--- config.mk ---
export PLATFORM = asap7
export DESIGN_NAME = muldiv_hilo_unit
export DESIGN_NICKNAME = d
export VERILOG_FILES = /design/src/rtl/muldiv_hilo_unit.sv
export SDC_FILE = /design/constraint.sdc
export NUM_CORES = 1
export LEC_CHECK = 0
export ABC_AREA = 1
export BUFFER_PORTS_ARGS = -buffer_cell BUFx2_ASAP7_75t_R
export CORE_AREA = 3 3 24.7 24.9
export CORNER = BC
export CTS_CLUSTER_SIZE = 24
export DETAILED_ROUTE_END_ITERATION = 10
export DIE_AREA = 0 0 27.7 27.9
export PLACE_DENSITY = 0.95
export SYNTH_ARGS = -nofsm -noshare
export SYNTH_HDL_FRONTEND = slang
export SYNTH_SLANG_ARGS = --single-unit
--- constraint.sdc ---
# times in ps, capacitances in fF
create_clock -name clk -period 715 [get_ports clk]
set_input_delay 35.75 -clock clk [delete_from_list [all_inputs] [get_ports clk]]
set_output_delay 35.75 -clock clk [all_outputs]
set_load 2 [all_outputs]
--- src/rtl/muldiv_hilo_unit.sv ---
// Iterative radix-2 multiply/divide unit that owns the HI/LO registers.
// Define MULDIV_FAST_MUL_EN to use a single-cycle multiplier for MULT/MULTU.
module muldiv_hilo_unit #(
  parameter int unsigned WIDTH = 32,
  parameter int unsigned CNT_W = 6
) (
  input  logic             clk,
  input  logic             rst,
  input  logic             start,
  input  logic [1:0]       op,
  input  logic [WIDTH-1:0] src_a,
  input  logic [WIDTH-1:0] src_b,
  input  logic             mthi,
  input  logic             mtlo,
  input  logic             flush,
  output logic             busy,
  output logic             done,
  output logic [WIDTH-1:0] hi,
  output logic [WIDTH-1:0] lo,
  output logic             div_zero
);

  typedef enum logic [1:0] {StIdle, StRun, StFix} state_e;

  state_e             state_q, state_d;
  logic [1:0]         op_q, op_d;
  logic [CNT_W-1:0]   cnt_q, cnt_d;
  logic [2*WIDTH-1:0] acc_q, acc_d;
  logic [WIDTH-1:0]   opb_q, opb_d;
  logic               neg_res_q, neg_res_d;
  logic               neg_rem_q, neg_rem_d;
  logic [WIDTH-1:0]   hi_q, hi_d;
  logic [WIDTH-1:0]   lo_q, lo_d;
  logic               done_q, done_d;
  logic               div_zero_q, div_zero_d;

  logic               is_signed;
  logic               sign_a, sign_b;
  logic [WIDTH-1:0]   mag_a, mag_b;
  logic [WIDTH:0]     mul_sum;
  logic [2*WIDTH-1:0] mul_next;
  logic [WIDTH:0]     div_shift;
  logic [WIDTH-1:0]   div_sub;
  logic [2*WIDTH-1:0] div_next;
  logic [2*WIDTH-1:0] prod_fix;
  logic [WIDTH-1:0]   quo_fix, rem_fix;
`ifdef MULDIV_FAST_MUL_EN
  logic [2*WIDTH-1:0] fast_prod;
`endif

  always_comb begin
    is_signed = ~op[0];
    sign_a    = is_signed & src_a[WIDTH-1];
    sign_b    = is_signed & src_b[WIDTH-1];
    mag_a     = sign_a ? -src_a : src_a;
    mag_b     = sign_b ? -src_b : src_b;
`ifdef MULDIV_FAST_MUL_EN
    fast_prod = {{WIDTH{1'b0}}, mag_a} * {{WIDTH{1'b0}}, mag_b};
`endif
  end

  // Multiply: acc = {partial, multiplier}; add multiplicand on LSB, shift right.
  // Divide:   acc = {remainder, quotient}; restoring shift-subtract.
  always_comb begin
    mul_sum   = {1'b0, acc_q[2*WIDTH-1:WIDTH]} + (acc_q[0] ? {1'b0, opb_q} : '0);
    mul_next  = {mul_sum, acc_q[WIDTH-1:1]};
    div_shift = acc_q[2*WIDTH-1:WIDTH-1];
    div_sub   = div_shift[WIDTH-1:0] - opb_q;
    div_next  = (div_shift >= {1'b0, opb_q}) ? {div_sub, acc_q[WIDTH-2:0], 1'b1}
                                             : {div_shift[WIDTH-1:0], acc_q[WIDTH-2:0], 1'b0};
  end

  // Divide by zero leaves |dividend| in the remainder, so the dividend-sign
  // correction restores the raw dividend for HI.
  always_comb begin
    prod_fix = neg_res_q ? -acc_q : acc_q;
    quo_fix  = div_zero_q ? '1 : (neg_res_q ? -acc_q[WIDTH-1:0] : acc_q[WIDTH-1:0]);
    rem_fix  = neg_rem_q ? -acc_q[2*WIDTH-1:WIDTH] : acc_q[2*WIDTH-1:WIDTH];
  end

  always_comb begin
    state_d    = state_q;
    op_d       = op_q;
    cnt_d      = cnt_q;
    acc_d      = acc_q;
    opb_d      = opb_q;
    neg_res_d  = neg_res_q;
    neg_rem_d  = neg_rem_q;
    hi_d       = hi_q;
    lo_d       = lo_q;
    done_d     = 1'b0;
    div_zero_d = div_zero_q;
    if (flush) begin
      state_d = StIdle;
    end else begin
      unique case (state_q)
        StIdle: begin
          if (start) begin
            op_d       = op;
            cnt_d      = '0;
            opb_d      = op[1] ? mag_b : mag_a;
            neg_res_d  = sign_a ^ sign_b;
            neg_rem_d  = sign_a;
            div_zero_d = op[1] & (src_b == '0);
`ifdef MULDIV_FAST_MUL_EN
            state_d    = op[1] ? StRun : StFix;
            acc_d      = op[1] ? {{WIDTH{1'b0}}, mag_a} : fast_prod;
`else
            state_d    = StRun;
            acc_d      = {{WIDTH{1'b0}}, op[1] ? mag_a : mag_b};
`endif
          end else begin
            if (mthi) hi_d = src_a;
            if (mtlo) lo_d = src_a;
          end
        end
        StRun: begin
          cnt_d = cnt_q + CNT_W'(1);
          acc_d = op_q[1] ? div_next : mul_next;
          if (cnt_q == CNT_W'(WIDTH - 1)) state_d = StFix;
        end
        StFix: begin
          if (op_q[1]) begin
            hi_d = rem_fix;
            lo_d = quo_fix;
          end else begin
            {hi_d, lo_d} = prod_fix;
          end
          done_d  = 1'b1;
          state_d = StIdle;
        end
        default: state_d = StIdle;
      endcase
    end
  end

  always_ff @(posedge clk) begin
    if (rst) begin
      state_q    <= StIdle;
      op_q       <= '0;
      cnt_q      <= '0;
      acc_q      <= '0;
      opb_q      <= '0;
      neg_res_q  <= 1'b0;
      neg_rem_q  <= 1'b0;
      hi_q       <= '0;
      lo_q       <= '0;
      done_q     <= 1'b0;
      div_zero_q <= 1'b0;
    end else begin
      state_q    <= state_d;
      op_q       <= op_d;
      cnt_q      <= cnt_d;
      acc_q      <= acc_d;
      opb_q      <= opb_d;
      neg_res_q  <= neg_res_d;
      neg_rem_q  <= neg_rem_d;
      hi_q       <= hi_d;
      lo_q       <= lo_d;
      done_q     <= done_d;
      div_zero_q <= div_zero_d;
    end
  end

  assign busy     = (state_q != StIdle);
  assign done     = done_q;
  assign hi       = hi_q;
  assign lo       = lo_q;
  assign div_zero = div_zero_q;

endmodule
; ---- Word-level counts from Yosys, hierarchy flattened
; Index checks and enable logic that the tools add are counted.
; W data, S select, Z words.
[totals]
ff_bits = 174
input_bits = 72
output_inout_bits = 67
[classes]
add_sub_neg = 8
order_cmp = 1
eq_ne = 8
mux = 27
bitwise_logic = 6
n_reduce_logical = 11
[op_table]
columns = op, n
row1 = $mux W32, 14
row2 = $mux W64, 4
row3 = $neg A32 Y32, 4
row4 = $pmux W32 S2, 2
row5 = $pmux W64 S2, 1
row6 = $neg A64 Y64, 1
row7 = $add A32 B32 Y33, 1
row8 = $ge A33 B32 Y1, 1
row9 = $logic_not A32 Y1, 1
row10 = $sub A32 B32 Y32, 1
row11 = $pmux W6 S2, 1
row12 = $ne A2 B2 Y1 const B, 5
row13 = $reduce_and A4 Y1, 2
row14 = $add A6 B1 Y6 const B, 1
row15 = $eq A6 B5 Y1 const B, 1
row16 = $mux W6, 1
row17 = $reduce_and A3 Y1, 2
row18 = $reduce_bool A2 Y1, 3
row19 = $mux W2, 2
row20 = $pmux W2 S2, 1
row21 = $and A1 B1 Y1, 3
row22 = $eq A2 B1 Y1 const B, 1
row23 = $eq A2 B2 Y1 const B, 1
row24 = $logic_not A2 Y1, 1
row25 = other kinds (5), 6

; ---- Longest topological paths before layout
; Gate-level depths: netlist of the first run.
[depth]
word_depth = 6
ltp_mapped = 17

; ---- Worst setup path before layout of the first run
; Ideal clock, no wire load.
[synth_path]
path_kind = reg2reg
start = reg acc_q[32]
end = reg acc_q[57]
setup_ps = 15.4
arrival_ps = 289.2
setup_slack_ps = 410.4
path_stages_with_launch = 14
path_buffers = 1
path_cell_list = DFFHQNx1 > BUFx3 > INVx1 > NAND2x1 > FAx1 > AOI211x1 > NOR2x1 > AOI21x1 > OAI21x1 > NAND2x1 > AO21x1 > AOI21x1 > OAI21x1 > AOI21x1
[synth_between]
elab_chain_len = 4
[synth_rtl]
columns = element, line
row1 = start: declaration, 28  ; logic [2*WIDTH-1:0] acc_q, acc_d;
row2 = start signal: assignment, 142  ; acc_q <= '0;
row3 = start signal: assignment, 154  ; acc_q <= acc_d;
row4 = $sub A32 B32 Y32 / $ge A33 B32 Y1 (equally long branches), "68, 69"
row5 = $mux W64, 69  ; div_next = (div_shift >= {1'b0, opb_q}) ? {div_sub, acc_q[WIDTH-2:0], 1'b1}
row6 = $mux W64 (*), 119  ; acc_d = op_q[1] ? div_next : mul_next;
row7 = $pmux W64 S2 (*), 96  ; unique case (state_q)
; Mark *: on every way between the ends. The rest lies on a longest branch, timed or not.
; A chain may end at the register's enable or synchronous reset.

; ---- Worst setup path after layout of the first run
[layout_path]
start = reg state_q[0]
end = reg lo_q[1] (netlist: lo[1])
[layout_between]
elab_chain_len = 3
[layout_rtl]
columns = element, line
row1 = start: declaration, 25  ; state_e state_q, state_d;
row2 = start signal: assignment, 139  ; state_q <= StIdle;
row3 = start signal: assignment, 151  ; state_q <= state_d;
row4 = $logic_not A2 Y1 / $eq A2 B2 Y1 (equally long branches), 96
row5 = $ne A2 B2 Y1 (no line) / $reduce_bool A2 Y1 (equally long branches), --
row6 = $reduce_and A4 Y1 (no line), --
row7 = end signal: assignment, 159  ; lo_q <= lo_d;
row8 = end: declaration, 33  ; logic [WIDTH-1:0] lo_q, lo_d;
; Several ways; a longest one is shown, not always the timed one.

==> flow_summary_export.csv, run 1 <==
group,metric,value,unit
layout,area_growth_syn_to_layout,3.367,%
drt,detail_route.first_pass.iterations,4,
place,dpl_cells,3089,
floorplan,floorplan.initialDensity,67.77,%
synth,synth-warning-count,1,
status,result_of_the_run,"completed",
global_routing,grt_pass1_wl,13720,um
synth,ys_async_sr_fraction,0,%
cts,htree_levels,4,
worst_setup_path,critical_path.reg2reg.endpoint,"lo[1]",
worst_setup_path,timing.setup.critical_path_class,"register to register",
timing,fmaxAchievable,2013,MHz
power_and_ir_drop,power.ir.vdd_worst,2896,uV
layout,finish.instance_area,327.6,um2
place,detailedPlacementHpwl,7386,um
layout,highest_count_cells_in_the_layout_ignoring_fill_and_taps,"INVx1, NOR2x1, AO21x1, NAND2x1, AOI21x1",
worst_setup_path,critical_path.cell_chain,"INVx1, NOR2x2, OAI21x1, NOR2x1, INVx1, AO21x1, OA211x2",
synth,yosys_register_bits,173,
drt,drt-initial-drc-count,665,
hold_path,min_delay_path_depth,4,
worst_setup_path,worstPathArrival,552,ps
global_routing,grt_most_used_layer,"M3",
global_routing,first_global_vias,24190,
worst_setup_path,worstReg2RegStart,"state_q[0]",
layout,layout.cells.most_common,"INVx1",
timing,final_max_slew_viol_count,0,
worst_setup_path,critPathSlowestCell,"INVx1",
drt,drc_errors,0,
drt,ratio_of_routed_vias_to_standard_cells,8.649,
synth,syn-instance-count,2948,
power_and_ir_drop,power_internal,0.8892,mW
worst_setup_path,critical_path_required,770,ps
timing,rsz_0062_raised_after_global_routing,"false",
synth,synth.cell_area,317.0,um2
hold_path,hold_class,"input port to register",
cts,clock_input_transition_at_the_sequential_cells_of_the_worst_setup_and_hold_paths,12,ps
synth,register_area_share_after_synthesis,15.92,%
hold_path,hold_start,"src_a[31]",
timing,clock-skew-final,12.78,ps
power_and_ir_drop,power.share.clock,33.3,%
timing,maxSlewHeadroom,15.30,%
flow_run,maxCapViolations,0,
floorplan,num_io_pins,139,
global_routing,grt_start_max_net_pins,96,
floorplan,die_h,27.90,um
timing,tightest_slew,271.0,ps
synth,syn_nets,3022,
power_and_ir_drop,net_switching,0.5421,mW
global_routing,grt_use_m2,27.34,%
place,gp_congestion,0.6900,
timing,finalCriticalPeriod,496.7,ps
global_routing,grt.m3_usage,29.08,%
synth,synth_flop_type,"DFFHQNx1",
global_routing,m4_usage,6.804,%
cts,cts_buffers,17,
drt,num_vias,27050,
cts,clk-insertion-delay-late,68,ps
power_and_ir_drop,cellPowerDensity,4370,nW/um2
power_and_ir_drop,share_seq_of_total_power,29.5,%
worst_setup_path,worst_path_largest_cell_delay,137,ps
power_and_ir_drop,pwr-share-comb,37.3,%
worst_setup_path,worst_path_most_repeated_cell,"INVx1",
synth,syn_avg_cell_area,0.1075,um2
global_routing,grt_overflow,0,
timing,hold_violations,0,
worst_setup_path,cp_num_buf_inv,2,
layout,final_layout_size_suffix_gt1_share,24.80,%
worst_setup_path,worst_setup_path_end_kind,"register",
drt,drtAntennaViolNets,0,
global_routing,groute.usage.overall,14.15,%
worst_setup_path,timing.critical_path.from_type,"register",
floorplan,die_w,27.70,um
hold_path,holdPathEnd,"lo[31]",
layout,antenna_cells,0,
cts,clock_tree.root_cell,"BUFx8",
place,placement.io_buffers,138,
timing,totalNegativeSetupSlack,0,ps
worst_setup_path,r2r_setup_slack,218,ps
cts,cts-root-to-sink-buffers,2,
drt,drt-wirelength-per-cell,2.998,um
layout,finish.cell_count_without_fillers,3128,
layout,final.fill_count,1917,
power_and_ir_drop,power.static_leakage,223.3,nW
synth,synth.lib_cells_used.distinct,47,
worst_setup_path,critical_path_peak_fanout,76,
floorplan,core.rowCount,80,
cts,tritoncts,"done",
worst_setup_path,critical_path_depth,7,
worst_setup_path,worst_path_dominant_cell_family,"buffers and inverters",
timing,period_share,69.47,%
layout,design.final.nets,3029,
power_and_ir_drop,switching_share,37.87,%
timing,final-setup-viol-count,0,
place,detailed_place.area,318.0,um2
cts,clock_sink_count,173,
worst_setup_path,worstRegToRegCells,7,
floorplan,core_area,467.7,um2
drt,wl,9377,um
floorplan,die_area,772.8,um2
-- Yosys cell counts, types with 3 or more instances --
master	instances	share of area, %
AND2x2	142	3.9
AND2x4	4	0.18
AND3x1	71	2.0
AND4x1	18	0.58
AO21x1	296	8.2
AO22x1	19	0.79
AO32x1	4	0.15
AOI211x1	3	0.17
AOI21x1	287	11
AOI221x1	25	1.6
AOI22x1	6	0.28
BUFx2	123	2.8
BUFx3	12	0.33
BUFx5	5	0.18
BUFx6f	23	1.1
DFFHQNx1	173	16
INVx1	405	5.6
INVx2	14	0.26
NAND2x1	293	8.1
NAND2x2	11	0.51
NAND3x1	28	1.4
NOR2x1	305	8.4
NOR2x2	10	0.46
NOR3x1	14	0.71
OA211x2	12	0.44
OA21x2	153	4.9
OAI21x1	246	9.1
OAI22x1	10	0.46
OR2x2	20	0.55
OR3x1	8	0.22
OR4x1	16	0.52
XNOR2x1	5	0.28
XNOR2x2	43	2.2
XOR2x2	125	6.3
-- sequential cells by signal, indices dropped and copies added, names as in the netlist --
signal,flops
hi,32
acc_q,64
neg_rem_q,1
op_q,1
neg_res_q,1
div_zero,1
lo,32
cnt_q,6
opb_q,32
done,1
state_q,2
-- worst register-to-register path, stage by stage (launching register included) --
cell and delay, ps:
DFFHQNx1 44, INVx1 23, NOR2x2 85, OAI21x1 53, NOR2x1 68, INVx1 139, AO21x1 51, OA211x2 21
-- worst max path at each step --
stage / from / endpoint / slack (ps)
6_report: state_q[0] / lo[1] / 218
4_1_cts: state_q[0] / lo[1] / 245
3_5_place_dp: state_q[0] / lo[14] / 252
5_1_grt: state_q[0] / lo[1] / 219
3_3_place_gp: state_q[0] / lo[1] / 258
2_1_floorplan: acc_q[32] / acc_q[57] / 410
-- timing repair --
item | CTS | global route
gates resized for setup | 0 | 0
endpoints found under the setup margin | 0 | 0
setup buffers | 0 | 0
hold buffers | 6 | 0
hold endpoints to repair | 5 | 0
-- layer usage --
metal	wire (um)	vias up
M1	-	9644
M2	2434	13910
M3	4515	3030
M4	1801	436
M5	582	28
M6	20	9
M7	24	-
-- layout make-up --
type	instances	area (um2)	area share (%)
multi-input cells	2186	232.8	71.04
flip-flops and latches	173	50.46	15.40
inverters	420	18.66	5.696
repair buffers	157	12.17	3.716
clock buffers	22	6.648	2.029
well taps	160	4.666	1.424
clock inverters	10	2.260	0.6898
-- kinds of logic after synthesis --
logic type / share of synthesized area, %
AOI/OAI and AO/OA: 36.68
and+or+nand+nor: 27.75
adders and majority gates: 0.2116
DFF: 15.92
xor gates and xnor gates: 8.777
buffers and inverters: 10.67
-- through the flow --
stage / setup slack [ps] / utilization [%] / hold WS [ps] / total power, mW
after floorplan: 410.4 / - / 40.30 / 0.8811
after global placement: 257.9 / 67.92 / 42.53 / 0.9399
after detailed placement: 251.5 / 67.98 / 42.25 / 0.9525
after CTS: 245.1 / 69.98 / 1.277 / 1.417
after global routing: 219.3 / 70.05 / 1.265 / 1.454
final: 218.3 / 70.05 / 2.866 / 1.432
-- power groups by stage --
stage                     Sequential [mW]  Combinational (mW)  Clock (mW)
final                               0.422               0.533       0.476
after global routing                0.422               0.547       0.485
after CTS                           0.421               0.525       0.471
after detailed placement            0.432               0.521           0
after global placement              0.431               0.509           0
after floorplan                     0.417               0.464           0
Power figures use the tool's default switching activity.
==> run 2, diff against run 1 <==
CORE_AREA = 3 3 26.7 26.9   (was 3 3 24.7 24.9)
DIE_AREA = 0 0 29.7 29.9   (was 0 0 27.7 27.9)
PLACE_DENSITY = 0.88   (was 0.95)
clock period = 430 ps   (was 715 ps; I/O delays follow)
==> run 2 against run 1 <==
Against the previous run:
- die area grew 15%
- cell count grew 2.2%
- critical endpoint is now acc_q[61]
- via count shrank 1.6%
- critical path depth grew 7
- global-route usage shrank 2.1 points
- highest routed layer unchanged
- worst hold slack lost 0.077 ps
- combinational power grew 67%
- clock-buffer cell count grew 1
- first-iteration DRC count shrank 9.9%
- utilization shrank 11 points
==> flow_summary_export.csv, run 2 (synthesis gave the netlist of run 1 again) <==
group,metric,value,unit
status,result_of_the_run,"completed",
hold_path,holdPathEnd,"acc_q[1]",
worst_setup_path,critical_path.reg2reg.endpoint,"acc_q[61]",
drt,num_vias,26630,
drt,wl,9212,um
layout,antenna_cells,0,
cts,clock_input_transition_at_the_sequential_cells_of_the_worst_setup_and_hold_paths,12,ps
floorplan,num_io_pins,139,
cts,clk-insertion-delay-late,65,ps
drt,drt-initial-drc-count,599,
drt,drtAntennaViolNets,0,
flow_run,maxCapViolations,0,
layout,largest_register,"acc_q",
power_and_ir_drop,cellPowerDensity,7009,nW/um2
layout,largest_register_ffs,64,
timing,rsz_0062_raised_after_global_routing,"false",
worst_setup_path,critical_path_peak_fanout,12,
timing,period_share,82.79,%
floorplan,floorplan.initialDensity,57.05,%
global_routing,grt_start_max_net_pins,75,
timing,final_max_slew_viol_count,0,
floorplan,die_area,888.0,um2
timing,clock-skew-final,8.063,ps
hold_path,hold_start,"src_b[1]",
timing,final-setup-viol-count,0,
worst_setup_path,timing.setup.critical_path_class,"register to register",
floorplan,die_h,29.90,um
hold_path,min_delay_path_depth,4,
drt,detail_route.first_pass.iterations,7,
place,detailedPlacementHpwl,7444,um
global_routing,grt_overflow,0,
layout,final_layout_size_suffix_gt1_share,26.17,%
worst_setup_path,worstRegToRegCells,14,
cts,cts-root-to-sink-buffers,2,
timing,hold_violations,0,
layout,highest_count_cells_in_the_layout_ignoring_fill_and_taps,"INVx1, NOR2x1, AO21x1, NAND2x1, AOI21x1",
layout,multi_input_comb_area,232.8,um2
drt,drt-wirelength-per-cell,2.881,um
drt,ratio_of_routed_vias_to_standard_cells,8.328,
layout,post-route-util,59.49,%
place,dpl_cells,3126,
power_and_ir_drop,power.ir.vdd_worst,3482,uV
timing,totalNegativeSetupSlack,0,ps
timing,finalCriticalPeriod,356.0,ps
worst_setup_path,critical_path_required,476,ps
cts,htree_levels,4,
worst_setup_path,worst_setup_path_end_kind,"register",
layout,layout.cells.most_common,"INVx1",
power_and_ir_drop,power.static_leakage,226.1,nW
drt,drc_errors,0,
worst_setup_path,timing.critical_path.from_type,"register",
cts,clock_tree.root_cell,"BUFx8",
floorplan,die_w,29.70,um
worst_setup_path,worstReg2RegStart,"acc_q[34]",
layout,design.final.nets,3084,
layout,sequential_cell_area,50.46,um2
global_routing,first_global_vias,23100,
timing,maxSlewHeadroom,16.19,%
cts,tritoncts,"done",
worst_setup_path,r2r_setup_slack,74,ps
layout,area_growth_syn_to_layout,4.283,%
global_routing,groute.usage.overall,12.02,%
place,gp_congestion,0.6953,
hold_path,hold_class,"input port to register",
global_routing,grt_pass1_wl,13420,um
cts,cts.repair.resized,0,
cts,cts_buffers,17,
cts,clock_sink_count,173,
timing,fmaxAchievable,2809,MHz
timing,tightest_slew,268.2,ps
floorplan,core_area,555.6,um2
floorplan,core.rowCount,87,
layout,finish.cell_count_without_fillers,3197,
place,placement.io_buffers,138,
worst_setup_path,worstPathArrival,402,ps
layout,final.fill_count,2667,
## run 2: cell count changes in the layout (fill, tap and decap cells not counted), moves of 2 or more
cell,before,now
BUFx2,143,179
INVx5,1,4
BUFx3,10,33
INVx3,2,4
CKINVDCx6p67,2,0
## run 2: power by group
| part | internal [mW] | switching [mW] | leakage (nW) |
|---|---|---|---|
| Sequential | 0.650 | 0.0478 | 28.3 |
| Clock | 0.432 | 0.295 | 6.99 |
| Combinational | 0.361 | 0.530 | 191 |
## run 2: repair_timing
action | in CTS | in global routing
endpoints found under the hold margin | 63 | 0
hold buffers | 39 | 0
setup buffers | 0 | 0
## run 2: worst max-delay path by stage
stage,from,end,slack [ps],depth (start not counted)
final,acc_q[34],acc_q[61],74,14
after global routing,acc_q[34],acc_q[61],67,14
after CTS,acc_q[34],acc_q[61],84,14
after detailed placement,acc_q[34],acc_q[62],91,14
after global placement,acc_q[34],acc_q[62],94,14
after floorplan,acc_q[32],acc_q[57],125,13
## run 2: routing by layer
layer  share of wire [%]  wire length, um  vias to the layer above  global-route usage [%]
M7                  0.29               27                        -                  0.3070
M6                 0.043                4                       10                       0
M5                   4.7              437                       12                   3.758
M4                    18             1647                      309                   5.194
M3                    47             4363                     2547                   23.87
M2                    30             2732                    13990                   25.43
M1                     -                -                     9754                       -
## run 2: worst max-delay path, cell delays in order, from the launching register on
cell      delay (ps)
DFFHQNx1          76
XNOR2x2           39
NAND2x1           14
INVx1             11
AOI21x1           12
OAI21x1           21
NAND2x2           12
INVx1              9
OAI21x1            8
NAND2x1           49
BUFx6f            31
OAI21x1           11
OAI21x1           14
NAND2x1            9
AOI21x1           10
## run 2: final cells by class
class                           count  share of cell area (%)
Clock buffer                       23                   1.910
Clock inverter                      9                  0.3352
Inverter                          420                   5.646
Multi-Input combinational cell   2186                   70.42
Sequential cell                   173                   15.27
Tap cell                          174                   1.535
Timing Repair Buffer              212                   4.887
## run 2: metrics by stage
stage	hold WS, ps	total power [mW]	worst slack (ps)	cell area, um2
after floorplan	26.05	1.465	125.4	317.0
after global placement	42.30	1.574	94.26	320.3
after detailed placement	41.99	1.581	90.64	320.3
after CTS	0.2632	2.294	83.99	330.5
after global routing	1.751	2.355	66.89	330.5
final	2.788	2.317	73.99	330.5
==> run 3, diff against run 2 <==
clock period = 300 ps   (was 430 ps; I/O delays follow)
==> run 3 against run 2 <==
Against the previous run:
- the run now ends with max-slew violations unresolved
- clock skew is 2.5 ps higher
- cell count is 5.3% higher
- register-to-register slack worse by 72 ps
- design area is 4.5% higher
- worst hold slack worse by 1.4 ps
- clock-buffer cell count stayed put
- critical endpoint is now acc_q[52]
==> flow_summary_export.csv, run 3 (synthesis gave the netlist of run 1 again) <==
group,metric,value,unit
worst_setup_path,critical_path_depth,15,
layout,largest_register,"acc_q",
place,gp_congestion,0.6781,
layout,post-route-util,62.19,%
place,dpl_cells,3228,
power_and_ir_drop,power.share.clock,31.0,%
layout,final_layout_size_suffix_gt1_share,30.26,%
floorplan,num_io_pins,139,
layout,antenna_cells,0,
drt,drt-wirelength-per-cell,2.926,um
power_and_ir_drop,cellPowerDensity,9849,nW/um2
global_routing,grt_overflow,0,
worst_setup_path,worst_path_dominant_cell_family,"simple AND/OR/NAND/NOR gates",
drt,route.m3.wl,4649,um
worst_setup_path,worst_setup_path_end_kind,"register",
timing,hold_violations,0,
timing,finalCriticalPeriod,298.1,ps
worst_setup_path,critical_path.endpoint,"acc_q[52]",
drt,wl,9849,um
layout,design.final.nets,3254,
layout,multi_input_comb_area,232.9,um2
hold_path,hold_class,"input port to register",
layout,layout.cells.most_common,"INVx1",
layout,largest_register_ffs,64,
floorplan,floorplan.initialDensity,57.05,%
drt,num_vias,28280,
drt,drc_errors,0,
status,result_of_the_run,"finished with violations",
cts,clock_sink_count,173,
worst_setup_path,timing.setup.critical_path_class,"register to register",
cts,htree_levels,4,
global_routing,grt_start_max_net_pins,89,
worst_setup_path,worst_setup_sp,"acc_q[0]",
floorplan,die_h,29.90,um
floorplan,die_w,29.70,um
power_and_ir_drop,power.static_leakage,243.2,nW
flow_run,maxCapViolations,0,
worst_setup_path,critPathSlowestCell,"DFFHQNx1",
layout,sequential_cell_area,50.49,um2
power_and_ir_drop,share_seq_of_total_power,29.0,%
timing,fmaxAchievable,3355,MHz
worst_setup_path,worstReg2RegStart,"acc_q[0]",
drt,drt-initial-drc-count,724,
status,violations,"max-slew violations",
floorplan,core.rowCount,87,
global_routing,first_global_vias,24400,
timing,clock-skew-final,10.55,ps
power_and_ir_drop,power_internal,2.122,mW
worst_setup_path,critical_path_peak_fanout,15,
place,placement.io_buffers,138,
global_routing,grt_pass1_wl,14220,um
cts,clk-insertion-delay-late,68,ps
timing,rsz_0062_raised_after_global_routing,"true",
floorplan,die_area,888.0,um2
cts,clock_input_transition_at_the_sequential_cells_of_the_worst_setup_and_hold_paths,12,ps
worst_setup_path,r2r_setup_slack,2,ps
drt,m4_length,1877,um
layout,area_growth_syn_to_layout,9.016,%
power_and_ir_drop,pwr-share-comb,40.0,%
timing,final_max_slew_viol_count,10,
cts,clock_tree.root_cell,"BUFx8",
layout,final.fill_count,2481,
floorplan,core_area,555.6,um2
timing,tightest_slew,325.3,ps
timing,maxSlewHeadroom,-1.666,%
power_and_ir_drop,switching_share,37.64,%
worst_setup_path,cp_num_buf_inv,3,
drt,drtAntennaViolNets,0,
timing,totalNegativeSetupSlack,0,ps
power_and_ir_drop,net_switching,1.281,mW
worst_setup_path,critical_path.reg2reg.endpoint,"acc_q[52]",
drt,ratio_of_routed_vias_to_standard_cells,8.403,
timing,period_share,99.35,%
timing,final-setup-viol-count,0,
place,detailedPlacementHpwl,7745,um
cts,tritoncts,"done",
worst_setup_path,critical_path_required,345,ps
layout,highest_count_cells_in_the_layout_ignoring_fill_and_taps,"INVx1, NOR2x1, AO21x1, NAND2x1, AOI21x1",
cts,cts_buffers,17,
worst_setup_path,worst_path_largest_cell_delay,45,ps
cts,cts-root-to-sink-buffers,2,
worst_setup_path,worstPathArrival,343,ps
global_routing,groute.usage.overall,12.78,%
layout,finish.cell_count_without_fillers,3366,
worst_setup_path,critical_path.cell_chain,"BUFx6f, BUFx6f, NOR2x1, XOR2x2, NAND2x1, INVx1, NAND2x1, NOR2x1, NAND2x1, AOI21x1, NOR2x1, OAI21x1, AOI21x1, OAI21x1, AOI21x1",
drt,detail_route.first_pass.iterations,4,
worst_setup_path,worstRegToRegCells,15,
power_and_ir_drop,power.ir.vdd_worst,6693,uV
worst_setup_path,timing.critical_path.from_type,"register",
drt,routedLengthm2,2790,um
-- run 3: cell count changes in the layout (fill, tap and decap cells not counted), sizes merged --
cell | previous run | this run
INV | 428 | 427
BUF | 235 | 405
-- run 3: power by group through the flow --
stage | sequential (mW) | combinational [mW] | clock (mW)
2_1_floorplan | 0.993 | 1.11 | 0
3_3_place_gp | 1.01 | 1.28 | 0
3_5_place_dp | 1.01 | 1.29 | 0
4_1_cts | 0.986 | 1.33 | 1.05
5_1_grt | 0.988 | 1.39 | 1.07
6_report | 0.987 | 1.36 | 1.06
-- run 3: worst min path at each step --
stage,cells after the start,start,end,slack [ps]
after floorplan,2,src_a[10],hi[10],20
after global placement,3,src_b[31],div_zero,41
after detailed placement,3,src_b[31],div_zero,41
after CTS,4,src_b[23],acc_q[23],0.1
after global routing,4,src_b[0],opb_q[0],0.04
final,4,src_b[0],opb_q[0],1
-- run 3: routing by layer --
layer / share of wire (%) / GRT usage [%]
M2: 28 / 26.26
M3: 47 / 25.71
M4: 19 / 6.040
M5: 5.2 / 4.055
M6: 0.15 / 0.006797
M7: 0.081 / 0.1002
-- run 3: worst min-delay path: cells and delay by family --
kind / cells / cell delay, ps
simple gates: 1 / 14
compound gates: 2 / 29
buf+inv: 1 / 15
-- run 3: area by class of cell --
cell class | count | share of cell area [%]
Multi-Input combinational cell | 2186 | 67.40
Sequential cell | 173 | 14.61
Timing Repair Buffer | 382 | 8.958
Inverter | 420 | 5.410
Clock buffer | 23 | 1.852
Tap cell | 174 | 1.468
Clock inverter | 8 | 0.3038
-- run 3: through the flow --
stage	setup slack [ps]	cell area, um2	power (mW)	hold slack, ps
3_3_place_gp	11.29	330.0	2.289	40.63
2_1_floorplan	-1.649	317.0	2.100	19.55
6_report	1.943	345.5	3.403	1.410
4_1_cts	5.559	344.8	3.357	0.1345
3_5_place_dp	7.540	330.0	2.300	40.86
5_1_grt	-4.796	345.5	3.451	0.04260
-- run 3: repair_timing --
action,4_1_cts,5_1_grt
setup buffers,0,5
hold buffers,101,1
hold endpoints to repair,100,1
gates resized for setup,0,7
setup endpoints to repair,0,15
